==> config.mk <==
export PLATFORM = ihp-sg13g2
export DESIGN_NAME = imem_arb_flat
export DESIGN_NICKNAME = d
export VERILOG_FILES = /design/src/rtl/imem_arb_if.sv /design/src/rtl/imem_arb.sv /design/src/flat_wrapper.sv
export SDC_FILE = /design/constraint.sdc
export NUM_CORES = 1
export LEC_CHECK = 0
export BUFFER_PORTS_ARGS = -buffer_cell sg13g2_buf_1
export CELL_PAD_IN_SITES_DETAIL_PLACEMENT = 2
export CELL_PAD_IN_SITES_GLOBAL_PLACEMENT = 2
export CORE_ASPECT_RATIO = 0.5
export CORE_MARGIN = 20
export CORE_UTILIZATION = 51
export DETAILED_ROUTE_END_ITERATION = 10
export GPL_TIMING_DRIVEN = 0
export PLACE_DENSITY_LB_ADDON = 0.1
export SYNTH_ARGS = -nofsm -noshare
export SYNTH_HDL_FRONTEND = slang
export SYNTH_SLANG_ARGS = --single-unit
==> constraint.sdc <==
create_clock -name clk -period 3 [get_ports clk]
set_clock_uncertainty 0.2 [all_clocks]
set_input_delay 0.3 -clock clk [delete_from_list [all_inputs] [get_ports clk]]
set_output_delay 0.3 -clock clk [all_outputs]
set_load 0.01 [all_outputs]
==> src/rtl/imem_arb_if.sv <==
// Host/core instruction-memory access bus.
//   Host side : h_req, h_we, h_addr, h_wdata -> h_gnt, h_rvalid, h_rdata
//   Core side : c_req, c_addr               -> c_gnt, c_rvalid, c_rdata
// The master modport is the requester side; the slave modport is the arbiter.
interface imem_arb_if #(
  parameter int unsigned AW = 5,
  parameter int unsigned DW = 8
);
  logic          h_req;
  logic          h_we;
  logic [AW-1:0] h_addr;
  logic [DW-1:0] h_wdata;
  logic          h_gnt;
  logic          h_rvalid;
  logic [DW-1:0] h_rdata;

  logic          c_req;
  logic [AW-1:0] c_addr;
  logic          c_gnt;
  logic          c_rvalid;
  logic [DW-1:0] c_rdata;

  modport master (
    output h_req, h_we, h_addr, h_wdata, c_req, c_addr,
    input  h_gnt, h_rvalid, h_rdata, c_gnt, c_rvalid, c_rdata
  );

  modport slave (
    input  h_req, h_we, h_addr, h_wdata, c_req, c_addr,
    output h_gnt, h_rvalid, h_rdata, c_gnt, c_rvalid, c_rdata
  );
endinterface

==> src/rtl/imem_arb.sv <==
// Single-port instruction memory shared by a host (read/write) and a core
// (fetch only). Simultaneous requests alternate round-robin; the host wins
// the first conflict after reset.
// Ports:
//   clk       - system clock, rising edge
//   rst_n     - asynchronous active-low reset
//   bus       - imem_arb_if.slave: host/core request, combinational grant,
//               registered read-data return
//   conflicts - saturating count of cycles with both requests asserted
module imem_arb #(
  parameter int unsigned AW = 5,
  parameter int unsigned DW = 8
) (
  input  logic         clk,
  input  logic         rst_n,
  imem_arb_if.slave    bus,
  output logic [7:0]   conflicts
);

  localparam int unsigned DEPTH = 2 ** AW;
  localparam int unsigned CW    = 8;
  localparam logic [CW-1:0] CMAX = CW'(255);

  typedef enum logic {
    WIN_HOST = 1'b0,
    WIN_CORE = 1'b1
  } winner_e;

  winner_e       last_win;
  logic [DW-1:0] mem [DEPTH];

  logic          host_sel_c;
  logic          h_gnt_c;
  logic          c_gnt_c;
  logic          both_req_c;
  logic [AW-1:0] acc_addr_c;
  logic [DW-1:0] acc_rdata_c;

  logic          h_rvalid;
  logic          c_rvalid;
  logic [DW-1:0] h_rdata;
  logic [DW-1:0] c_rdata;

  // Arbitration and the single shared memory port
  always_comb begin
    both_req_c  = bus.h_req & bus.c_req;
    host_sel_c  = bus.h_req & (~bus.c_req | (last_win == WIN_CORE));
    // Grants are suppressed while reset is held
    h_gnt_c     = rst_n & host_sel_c;
    c_gnt_c     = rst_n & bus.c_req & ~host_sel_c;
    acc_addr_c  = h_gnt_c ? bus.h_addr : bus.c_addr;
    acc_rdata_c = mem[acc_addr_c];
  end

  assign bus.h_gnt    = h_gnt_c;
  assign bus.c_gnt    = c_gnt_c;
  assign bus.h_rvalid = h_rvalid;
  assign bus.c_rvalid = c_rvalid;
  assign bus.h_rdata  = h_rdata;
  assign bus.c_rdata  = c_rdata;

  // Memory array: contents survive reset
  always_ff @(posedge clk) begin
    if (h_gnt_c && bus.h_we) begin
      mem[acc_addr_c] <= bus.h_wdata;
    end
  end

  // Arbitration history, read return and conflict counter
  always_ff @(posedge clk or negedge rst_n) begin
    if (!rst_n) begin
      last_win  <= WIN_CORE;
      h_rvalid  <= 1'b0;
      c_rvalid  <= 1'b0;
      h_rdata   <= '0;
      c_rdata   <= '0;
      conflicts <= '0;
    end else begin
      if (h_gnt_c) begin
        last_win <= WIN_HOST;
      end else if (c_gnt_c) begin
        last_win <= WIN_CORE;
      end

      h_rvalid <= h_gnt_c & ~bus.h_we;
      c_rvalid <= c_gnt_c;

      // rdata only moves on a granted read, otherwise holds
      if (h_gnt_c && !bus.h_we) begin
        h_rdata <= acc_rdata_c;
      end
      if (c_gnt_c) begin
        c_rdata <= acc_rdata_c;
      end

      if (both_req_c && (conflicts != CMAX)) begin
        conflicts <= conflicts + CW'(1);
      end
    end
  end

endmodule

==> src/flat_wrapper.sv <==
// flat-port wrapper written by rule: the top's interface ports become plain ports
module imem_arb_flat 
#(
  parameter int unsigned AW = 5,
  parameter int unsigned DW = 8
)
  (clk, rst_n, conflicts, bus_h_req, bus_h_we, bus_h_addr, bus_h_wdata, bus_c_req, bus_c_addr, bus_h_gnt, bus_h_rvalid, bus_h_rdata, bus_c_gnt, bus_c_rvalid, bus_c_rdata);
  imem_arb_if #(.AW(AW), .DW(DW)) bus_i ();
  input  logic clk;
  input  logic rst_n;
  output logic [7:0] conflicts;
  input wire logic [$bits(bus_i.h_req)-1:0] bus_h_req;
  input wire logic [$bits(bus_i.h_we)-1:0] bus_h_we;
  input wire logic [$bits(bus_i.h_addr)-1:0] bus_h_addr;
  input wire logic [$bits(bus_i.h_wdata)-1:0] bus_h_wdata;
  input wire logic [$bits(bus_i.c_req)-1:0] bus_c_req;
  input wire logic [$bits(bus_i.c_addr)-1:0] bus_c_addr;
  output wire logic [$bits(bus_i.h_gnt)-1:0] bus_h_gnt;
  output wire logic [$bits(bus_i.h_rvalid)-1:0] bus_h_rvalid;
  output wire logic [$bits(bus_i.h_rdata)-1:0] bus_h_rdata;
  output wire logic [$bits(bus_i.c_gnt)-1:0] bus_c_gnt;
  output wire logic [$bits(bus_i.c_rvalid)-1:0] bus_c_rvalid;
  output wire logic [$bits(bus_i.c_rdata)-1:0] bus_c_rdata;
  assign bus_i.h_req = bus_h_req;
  assign bus_i.h_we = bus_h_we;
  assign bus_i.h_addr = bus_h_addr;
  assign bus_i.h_wdata = bus_h_wdata;
  assign bus_i.c_req = bus_c_req;
  assign bus_i.c_addr = bus_c_addr;
  assign bus_h_gnt = bus_i.h_gnt;
  assign bus_h_rvalid = bus_i.h_rvalid;
  assign bus_h_rdata = bus_i.h_rdata;
  assign bus_c_gnt = bus_i.c_gnt;
  assign bus_c_rvalid = bus_i.c_rvalid;
  assign bus_c_rdata = bus_i.c_rdata;
  imem_arb #(.AW(AW), .DW(DW)) u_core (.clk(clk), .rst_n(rst_n), .bus(bus_i), .conflicts(conflicts));
endmodule
==> impl_metrics.env, run 1 <==
export IMPL_status="completed"
export IMPL_antenna_cells=0
export IMPL_whs_ps=66.0
export IMPL_finalSetupViolCount=0
export IMPL_synthCells=843
export IMPL_rsz0062_at_grt="false"
export IMPL_r2r_end="u_core.bus.c_rdata[3]"
export IMPL_worstPathArrival_ps=2810
export IMPL_drc=0
export IMPL_drive_above_1_share_pct=10.1
export IMPL_die_area_mm2=0.0663
export IMPL_hold_class="in2reg"
export IMPL_cts_buffers=45
export IMPL_synth_area_leaders="dfrbpq_1, mux2_1, mux4_1"
export IMPL_drv_fanout=0
export IMPL_clock_sinks=283
export IMPL_synth_area_mm2=0.0237
export IMPL_start_util_pct=52.7
export IMPL_viasPerCell=6.33
export IMPL_tap_cells=0
export IMPL_r2r_cells=13
export IMPL_powerDensity_mw_per_mm2=360
export IMPL_synth_seq_cells=283
export IMPL_pin_count=51
export IMPL_r2r_slack_ps=440
export IMPL_hp_start="bus_h_we"
export IMPL_metal4_length_mm=1.25
export IMPL_period_share_pct=95.3
export IMPL_placement_io_buffers=42
export IMPL_synth_distinct_cells=30
export IMPL_area_delta_synth_final_pct=21.0
export IMPL_fill_cells=2184
export IMPL_start_kind="primary input"
export IMPL_gp_congestion=0.457
export IMPL_synth_flop_cell="dfrbpq_1"
export IMPL_fp_row_count=39
export IMPL_ff_latch_area_mm2=0.0139
export IMPL_nNetsFinal=1271
export IMPL_hold_buffers=0
export IMPL_layout_common_cells="dfrbpq_1, mux2_1, tiehi"
export IMPL_path_clk_slew_ps=20
export IMPL_avgSynthCellArea_um2=28.1
export IMPL_cts_tree="done"
export IMPL_grt_total_usage_pct=11.1
export IMPL_core_area_mm2=0.0449
export IMPL_drt_metal2_wl_mm=28.1
export IMPL_dp_hpwl_mm=41.4
export IMPL_antenna_left=0
export IMPL_post_drt_wl_per_cell_um=44.9
export IMPL_power_leakage_nw=1220
export IMPL_die_x_um=345
export IMPL_first_pass_iters=4
export IMPL_metal3WireLength_mm=26.8
export IMPL_crit_path_end_kind="flop"
export IMPL_cap_violations=0
export IMPL_max_freq_mhz=350
export IMPL_worst_slew_pin_slew_ps=525
export IMPL_clkLatencyLatePin_ps=270
export IMPL_place_ws_ps=-1060
export IMPL_first_iter_violations=387
export IMPL_overflow=0
export IMPL_setup_ws_ps=142
export IMPL_grt_max_degree=9
export IMPL_grt_antenna_before_repair=0
export IMPL_cts_root_buffer="buf_16"
export IMPL_worstPathRequired_ps=2950
export IMPL_worstPathMaxFanout=8
export IMPL_final_hold_violation_count=0
export IMPL_clock_path_buffers=3
export IMPL_crit_type="in2reg"
export IMPL_yosysSeqAreaShare_pct=58.6
export IMPL_fp_dieH_um=192
export IMPL_grt_pass1_wl_mm=80.5
export IMPL_holdPathEnd="u_core.bus.h_rvalid"
export IMPL_synth_top_cell_area_share_pct=58.6
export IMPL_p_total_mw=10.3
export IMPL_hold_depth=3
export IMPL_dr_total_vias=7925
export IMPL_maxSlewHeadroom_pct=79.1
export IMPL_final_common_cell="dfrbpq_1"
export IMPL_multiInputGateArea_mm2=0.00869
export IMPL_ir_worst_vdd_mv=9.05
export IMPL_finalWirelength_mm=56.2
export IMPL_period_needed_ps=2860
export IMPL_rr_startpoint="u_core.last_win"
export IMPL_grt_pass1_vias=9035
export IMPL_ys_warn_count=1
export IMPL_htreeDepth=3
export IMPL_slew_violations=0
export IMPL_synth_largest_area_cell="dfrbpq_1"
area by class of cell:
type / count / share of cell area, %
clock buffers: 50 / 7.92
plain buffers: 89 / 3.76
inverters: 3 / 0.0761
tie cells: 256 / 6.49
flip-flops and latches: 283 / 48.4
multi-input cells: 467 / 30.4
repair buffers: 103 / 2.96
cell usage after synthesis, types with 3 or more instances:
cell type    n
a21oi_1      3
a22oi_1     33
and2_1      12
and3_1       4
buf_1       49
buf_16       7
buf_2       19
buf_4       11
buf_8        3
dfrbpq_1   283
mux2_1     272
mux4_1      64
nand2_1     32
nand2_2      4
nand3_1      6
nand4_1      8
nor2_1       3
nor3_1       4
nor3_2       4
o21ai_1      3
xnor2_1      3
xor2_1       3
registers in the layout, indices dropped and copies added, names as in the netlist:
register and flops:
u_core.bus.c_rdata 8, u_core.bus.c_rvalid 1, u_core.bus.h_rdata 8, u_core.bus.h_rvalid 1, u_core.conflicts 8, u_core.last_win 1, u_core.mem 256
stage by stage:
stage / area, um2 / util (%) / TNS (ps) / std cells
after floorplan: 25500 / - / 0 / 1098
after global placement: 25800 / 57.5 / -650 / 1140
after detailed placement: 26200 / 58.4 / -16190 / 1193
after CTS: 28600 / 63.8 / 0 / 1251
after global routing: 28600 / 63.8 / 0 / 1251
final: 28600 / 63.8 / 0 / 1251
kinds of logic after synthesis:
kind of cell / share of synthesized area [%]
xor gates and xnor gates: 0.368
buffers and inverters: 4.64
other: 0.0307
DFF: 58.6
and+or+nand+nor: 3.18
muxes: 31.3
AOI/OAI and AO/OA: 1.85
critical path, cell delays in order:
cell	delay [ps]
buf_1	70
buf_1	190
buf_2	200
and2_2	160
nand2_2	100
inv_4	50
mux2_2	140
buf_16	80
buf_4	190
buf_16	120
buf_2	230
mux4_1	300
a22oi_1	240
nand4_1	180
buf_4	120
mux2_1	120
report_power, final:
group	internal, mW	switching (mW)	total (mW)
combinational	0.479	0.414	0.893
sequential	5.65	0.161	5.81
clock	2.42	1.19	3.61
worst max path at each step:
stage                     start                    end  slack, ps  cells past startpoint
final                     rst_n  u_core.bus.c_rdata[3]        140                     16
after global routing      rst_n  u_core.bus.h_rdata[2]         30                     16
after CTS                 rst_n  u_core.bus.c_rdata[6]         10                     16
after detailed placement  rst_n  u_core.bus.c_rdata[4]      -1060                     15
after global placement    rst_n  u_core.bus.c_rdata[0]       -100                     11
after floorplan           rst_n  u_core.bus.c_rdata[3]       1250                     10
routing by layer:
metal   vias to the layer above  GRT usage (%)  share of wire (%)
Metal5                        -              0               0.11
Metal4                        2          0.150                2.2
Metal1                     3954              -                  -
Metal2                     3862           25.8                 50
Metal3                      107           19.3                 48
repair_timing:
action / 4_1_cts / 5_1_grt
setup buffers: 8 / 0
pin swaps: 7 / 0
resized for setup: 12 / 5
endpoints found under the setup margin: 16 / 16
Note: power is estimated with default switching activity, not from simulation.
==> inputs of run 2 (changes only) <==
--- a/config.mk
+++ b/config.mk
@@ -5,12 +5,14 @@
 export SDC_FILE = /design/constraint.sdc
 export NUM_CORES = 1
 export LEC_CHECK = 0
+export ABC_AREA = 1
 export BUFFER_PORTS_ARGS = -buffer_cell sg13g2_buf_1
 export CELL_PAD_IN_SITES_DETAIL_PLACEMENT = 2
 export CELL_PAD_IN_SITES_GLOBAL_PLACEMENT = 2
 export CORE_ASPECT_RATIO = 0.5
 export CORE_MARGIN = 20
-export CORE_UTILIZATION = 51
+export CORE_UTILIZATION = 45
+export CTS_BUF_LIST = sg13g2_buf_16
 export DETAILED_ROUTE_END_ITERATION = 10
 export GPL_TIMING_DRIVEN = 0
 export PLACE_DENSITY_LB_ADDON = 0.1
==> run 2 against run 1 <==
- total power barely moved
- flip-flop and latch count did not move
- routed wire length rose by 37%
- core utilization fell by 7.1 points
- first-iteration DRC count rose by 56%
- clock-buffer cell count did not move
- via count rose by 53%
- setup slack got worse by 110 ps
- synthesized cell count rose by 93%
- final cell count rose by 68%
- maximum frequency fell by 3.6%
- combinational power barely moved
- largest cell class unchanged
- highest routed layer is now Metal4
==> impl_metrics.env, run 2 <==
export IMPL_synth_top_cell_area_share_pct=54.0
export IMPL_synth_distinct_cells=26
export IMPL_synth_area_leaders="dfrbpq_1, nand2_1, o21ai_1"
export IMPL_metal3WireLength_mm=37.1
export IMPL_avgSynthCellArea_um2=15.8
export IMPL_crit_top_cell="nand2_1"
export IMPL_worstPathArrival_ps=2910
export IMPL_worstPathRequired_ps=2950
export IMPL_drv_fanout=0
export IMPL_synth_most_common_cell="nand2_1"
export IMPL_die_x_um=378
export IMPL_max_freq_mhz=337
export IMPL_layout_common_cells="nand2_1, dfrbpq_1, o21ai_1"
export IMPL_p_sw_mw=1.94
export IMPL_worst_slew_pin_slew_ps=390
export IMPL_r2r_end="u_core.mem[26][3]"
export IMPL_cts_tree="done"
export IMPL_fp_dieH_um=209
export IMPL_ir_worst_vdd_mv=7.01
export IMPL_r2r_slack_ps=250
export IMPL_setup_ws_ps=34.8
export IMPL_grt_antenna_before_repair=0
export IMPL_maxSlewHeadroom_pct=84.5
export IMPL_tap_cells=0
export IMPL_cts_root_buffer="buf_16"
export IMPL_ys_warn_count=1
export IMPL_largest_reg_flops=256
export IMPL_grt_pass1_vias=12900
export IMPL_largest_register="u_core.mem"
export IMPL_synth_commonest_cells="nand2_1, dfrbpq_1, o21ai_1"
export IMPL_synth_flop_cell="dfrbpq_1"
export IMPL_nNetsFinal=2122
export IMPL_place_ws_ps=-555
export IMPL_power_leakage_nw=1620
export IMPL_final_hold_violation_count=0
export IMPL_rr_startpoint="u_core.last_win"
export IMPL_clkLatencyLatePin_ps=280
export IMPL_antenna_left=0
export IMPL_grt_pass1_wl_mm=108
export IMPL_area_delta_synth_final_pct=21.2
export IMPL_start_kind="primary input"
export IMPL_viasPerCell=5.77
export IMPL_cp_endpoint="u_core.bus.h_rdata[2]"
export IMPL_slew_violations=0
export IMPL_path_cells="buf_1 -> buf_4 -> buf_8 -> nand3_1 -> buf_8 -> nand2_1 -> nand2_1 -> nand2_2 -> buf_4 -> buf_1 -> buf_2 -> buf_1 -> nor2b_1 -> nor2_1 -> nand2_1 -> nand2_1 -> nand2_1 -> nor2_1 -> nand2_1 -> nand2_1 -> nand2_1"
export IMPL_overflow=0
export IMPL_sw_frac_of_total_pct=18.8
export IMPL_dr_total_vias=12100
export IMPL_grt_total_usage_pct=12.2
export IMPL_start_util_pct=46.8
export IMPL_finalSetupViolCount=0
export IMPL_pwr_share_seq_pct=55.8
export IMPL_synth_seq_cells=283
export IMPL_metal4_length_mm=1.23
export IMPL_hold_buffers=0
export IMPL_drive_above_1_share_pct=9.47
export IMPL_slowest_delay_ps=320
export IMPL_crit_type="in2reg"
export IMPL_fp_row_count=43
export IMPL_path_clk_slew_ps=20
export IMPL_cap_violations=0
export IMPL_synthCells=1624
export IMPL_dp_hpwl_mm=58.5
export IMPL_antenna_cells=0
export IMPL_synth_largest_area_cell="dfrbpq_1"
export IMPL_power_share_clock_pct=35.6
export IMPL_r2r_cells=16
export IMPL_clock_sinks=283
export IMPL_drt_metal2_wl_mm=38.7
export IMPL_p_total_mw=10.3
export IMPL_status="completed"
export IMPL_grt_max_degree=9
export IMPL_pin_count=51
export IMPL_powerDensity_mw_per_mm2=331
export IMPL_first_iter_violations=602
export IMPL_synth_area_mm2=0.0257
export IMPL_final_common_cell="nand2_1"
export IMPL_period_share_pct=98.8
export IMPL_cp_startpoint="rst_n"
export IMPL_period_needed_ps=2970
export IMPL_first_pass_iters=4
export IMPL_cts_buffers=45
export IMPL_crit_path_end_kind="flop"
export IMPL_yosysSeqAreaShare_pct=54.0
export IMPL_finalWirelength_mm=77.1
export IMPL_placement_io_buffers=49
export IMPL_drc=0
export IMPL_worstPathMaxFanout=8
export IMPL_post_drt_wl_per_cell_um=36.7
export IMPL_fill_cells=3367
export IMPL_crit_slowest_cell="buf_1"
export IMPL_p_comb_share_pct=8.6
export IMPL_hold_class="in2reg"
export IMPL_gp_congestion=0.502
export IMPL_die_area_mm2=0.0789
export IMPL_p_int_mw=8.38
export IMPL_core_area_mm2=0.0548
export IMPL_clock_path_buffers=3
export IMPL_htreeDepth=3
run 2: kinds of logic (layout without fill, tap and decap cells):
logic type,count (synthesis),count (layout),share of synthesized area (%)
AOI/OAI and AO/OA,272,272,9.63
xor gates and xnor gates,5,5,0.283
buffers and inverters,124,347,6.82
DFF,283,283,54.0
other,1,256,0.0283
and+or+nand+nor,939,939,29.2
run 2: layer usage:
| metal | vias up | share of wire (%) | global-route usage (%) |
|---|---|---|---|
| Metal5 | - | 0 | 0.0171 |
| Metal4 | 0 | 1.6 | 0.335 |
| Metal3 | 174 | 48 | 21.5 |
| Metal2 | 5885 | 50 | 27.4 |
| Metal1 | 6077 | - | - |
run 2: critical path, delay by kind of cell:
kind          cells  cell delay [ps]
buf+inv           8             1460
simple gates     13             1180
run 2: layout make-up:
type                    instances  area [um2]  share of cell area, %
flip-flops and latches        283       13900                   44.5
multi-input cells            1216       10100                   32.4
clock buffers                  50        2270                   7.29
tie cells                     256        1860                   5.97
plain buffers                 101        1620                   5.21
repair buffers                173        1300                   4.18
inverters                      23         136                  0.437
run 2: power by group through the flow:
| stage | registers (mW) | logic (mW) | clock network, mW |
|---|---|---|---|
| 6_report | 5.75 | 0.892 | 3.67 |
| 5_1_grt | 5.78 | 0.965 | 3.80 |
| 4_1_cts | 5.75 | 0.862 | 3.66 |
| 3_5_place_dp | 5.79 | 0.843 | 0 |
| 3_3_place_gp | 5.77 | 0.757 | 0 |
| 2_1_floorplan | 5.75 | 0.510 | 0 |
run 2: worst min-delay path by stage:
| stage | slack (ps) | cells past startpoint | end | start |
|---|---|---|---|---|
| floorplan | 60 | 2 | u_core.mem[11][5] | u_core.mem[11][5] |
| global placement | 80 | 2 | u_core.mem[11][6] | u_core.mem[11][6] |
| detailed placement | 80 | 2 | u_core.mem[11][1] | u_core.mem[11][1] |
| CTS | 40 | 3 | u_core.conflicts[6] | bus_h_req |
| global route | 50 | 3 | u_core.conflicts[6] | bus_h_req |
| finish | 80 | 3 | u_core.bus.h_rvalid | bus_h_we |
run 2: metrics by stage:
stage | area (um2) | utilization (%) | instances | TNS (ps) | hold slack (ps)
2_1_floorplan | 27500 | - | 1879 | 0 | 64.8
3_3_place_gp | 27900 | 50.8 | 1928 | -1260 | 75.1
4_1_cts | 30900 | 56.4 | 2080 | 0 | 38.2
6_report | 31100 | 56.7 | 2102 | 0 | 76.3
5_1_grt | 31100 | 56.7 | 2102 | -632 | 52.1
3_5_place_dp | 28600 | 52.1 | 2027 | -77010 | 78.8
run 2: timing repair:
item                                    4_1_cts  5_1_grt
endpoints found under the setup margin      159      175
pin swaps                                     1       10
setup buffers                                 3       23
resized for setup                            11       15
==> inputs of run 3 (changes only) <==
--- a/config.mk
+++ b/config.mk
@@ -15,7 +15,7 @@
 export CTS_BUF_LIST = sg13g2_buf_16
 export DETAILED_ROUTE_END_ITERATION = 10
 export GPL_TIMING_DRIVEN = 0
-export PLACE_DENSITY_LB_ADDON = 0.1
+export PLACE_DENSITY = 0.95
 export SYNTH_ARGS = -nofsm -noshare
 export SYNTH_HDL_FRONTEND = slang
 export SYNTH_SLANG_ARGS = --single-unit
==> run 3 against run 2 <==
- the flow now finishes with violations (setup timing)
- total power rose by 3.2%
- critical endpoint is now u_core.bus.h_rdata[7]
- critical path depth is 1 higher
- register-to-register slack worse by 160 ps
- maximum frequency is 4.4% lower
- routed wire length increased by 38%
- first-iteration DRC count rose to 2.7 times the previous value
- sequential share of layout area decreased by 0.39 points
- setup slack worse by 140 ps
- clock power is 5% higher
- sequential power rose by 0.7%
- clock-buffer cell count stayed put
==> impl_metrics.env, run 3 (same netlist as run 2, synthesis figures left out) <==
export IMPL_status="finished with violations"
export IMPL_violations="setup timing"
export IMPL_final_util_pct=57.2
export IMPL_max_freq_mhz=322
export IMPL_crit_type="in2reg"
export IMPL_p_total_mw=10.6
export IMPL_drc=0
export IMPL_hold_class="in2reg"
export IMPL_clock_path_buffers=3
export IMPL_tap_cells=0
export IMPL_crit_path_end_kind="flop"
export IMPL_layout_common_cells="nand2_1, dfrbpq_1, o21ai_1"
export IMPL_finalSetupViolCount=8
export IMPL_gp_congestion=0.490
export IMPL_grt_antenna_before_repair=0
export IMPL_period_share_pct=103
export IMPL_grt_pass1_vias=14300
export IMPL_area_delta_synth_final_pct=22.3
export IMPL_final_common_cell="nand2_1"
export IMPL_cts_root_buffer="buf_16"
export IMPL_powerDensity_mw_per_mm2=339
export IMPL_placement_io_buffers=49
export IMPL_path_clk_slew_ps=30
export IMPL_slowest_delay_ps=210
export IMPL_crit_slowest_cell="buf_2"
export IMPL_finalWirelength_mm=106
export IMPL_dr_total_vias=15100
export IMPL_final_area_mm2=0.0314
export IMPL_dp_hpwl_mm=59.1
export IMPL_first_iter_violations=1601
export IMPL_cts_buffers=45
export IMPL_start_kind="primary input"
export IMPL_setup_ws_ps=-102
export IMPL_overflow=0
export IMPL_period_needed_ps=3100
export IMPL_antenna_cells=0
export IMPL_cap_violations=0
export IMPL_drive_above_1_share_pct=10.3
export IMPL_clock_sinks=283
export IMPL_htreeDepth=3
export IMPL_maxSlewHeadroom_pct=81.8
export IMPL_pin_count=51
export IMPL_r2r_cells=19
export IMPL_drv_fanout=0
export IMPL_worstPathRequired_ps=2960
export IMPL_largest_register="u_core.mem"
export IMPL_fp_row_count=43
export IMPL_placed_cell_area_mm2=0.0286
export IMPL_post_drt_wl_per_cell_um=50.0
export IMPL_grt_total_usage_pct=15.6
export IMPL_fill_cells=3334
export IMPL_die_x_um=378
export IMPL_place_ws_ps=-619
export IMPL_nNetsFinal=2150
export IMPL_ir_worst_vdd_mv=13.7
export IMPL_slew_violations=0
export IMPL_hold_depth=3
export IMPL_grt_pass1_wl_mm=136
export IMPL_grt_max_degree=9
export IMPL_start_util_pct=46.8
export IMPL_worstPathMaxFanout=8
export IMPL_hold_buffers=0
export IMPL_viasPerCell=7.08
export IMPL_worstPathArrival_ps=3060
export IMPL_final_hold_violation_count=0
export IMPL_first_pass_iters=5
export IMPL_clkLatencyLatePin_ps=280
export IMPL_fp_dieH_um=209
export IMPL_worst_slew_pin_slew_ps=455
export IMPL_core_area_mm2=0.0548
export IMPL_crit_top_cell="nand2_1"
export IMPL_die_area_mm2=0.0789
export IMPL_antenna_left=0
export IMPL_power_leakage_nw=1620
export IMPL_largest_reg_flops=256
export IMPL_cts_tree="done"
export IMPL_path_cells="buf_1 -> buf_1 -> buf_4 -> buf_8 -> nand3_1 -> buf_8 -> nand2b_1 -> nand2_1 -> nand2_2 -> buf_4 -> buf_2 -> buf_2 -> buf_2 -> nor2b_1 -> nor2_1 -> nand2_1 -> nand2_1 -> nand2_1 -> nor2_1 -> nand2_2 -> nand2_1 -> nand2_1"
-- run 3: worst paths after layout --
| kind | end | from | slack, ps |
|---|---|---|---|
| setup / recovery | u_core.bus.h_rdata[7] | rst_n | -100 |
| setup reg to reg | u_core.bus.h_rdata[7] | u_core.last_win | 90 |
| max in group asynchronous | u_core.bus.h_rdata[2] | rst_n | 2170 |
| hold reg to reg | u_core.mem[9][6] | u_core.mem[9][6] | 90 |
| min in group asynchronous | u_core.conflicts[6] | rst_n | 270 |
| hold / removal | u_core.conflicts[6] | bus_h_req | 60 |
-- run 3: critical path: cells and delay by family --
family,cells,cell delay [ps]
simple gates,13,1520
buf+inv,9,1240
-- run 3: power breakdown --
part           switching [mW]  total, mW  internal, mW
sequential              0.182       5.79          5.61
combinational           0.673       1.02         0.347
clock                    1.41       3.84          2.43
-- run 3: through the flow --
step / std cells / hold WS (ps) / setup TNS, ps
after floorplan: 1879 / 64.8 / 0
after global placement: 1928 / 74.1 / -2670
after detailed placement: 2028 / 78.4 / -78310
after CTS: 2083 / 9.05 / 0
after global routing: 2130 / 35.0 / -1420
final: 2130 / 58.8 / -437
-- run 3: area by class of cell --
class / count / area, um2 / share of cell area [%]
inverter: 23 / 136 / 0.433
clock buffer: 50 / 2270 / 7.22
timing repair buffer: 201 / 1550 / 4.94
sequential: 283 / 13900 / 44.2
multi-input combinational: 1216 / 10100 / 32.2
buffer: 101 / 1630 / 5.18
tie: 256 / 1860 / 5.92
-- run 3: timing repair --
action / in CTS / in global routing
resized for setup: 13 / 32
pin swaps: 4 / 14
gates cloned: 0 / 0
endpoints found under the setup margin: 201 / 191
setup buffers: 5 / 47
-- run 3: per-layer routing --
layer / vias to the layer above / track usage [%] / wire, um
Metal5: - / 0 / 264
Metal4: 33 / 0.844 / 10900
Metal3: 1161 / 24.2 / 44200
Metal2: 7743 / 38.7 / 51100
Metal1: 6145 / - / -
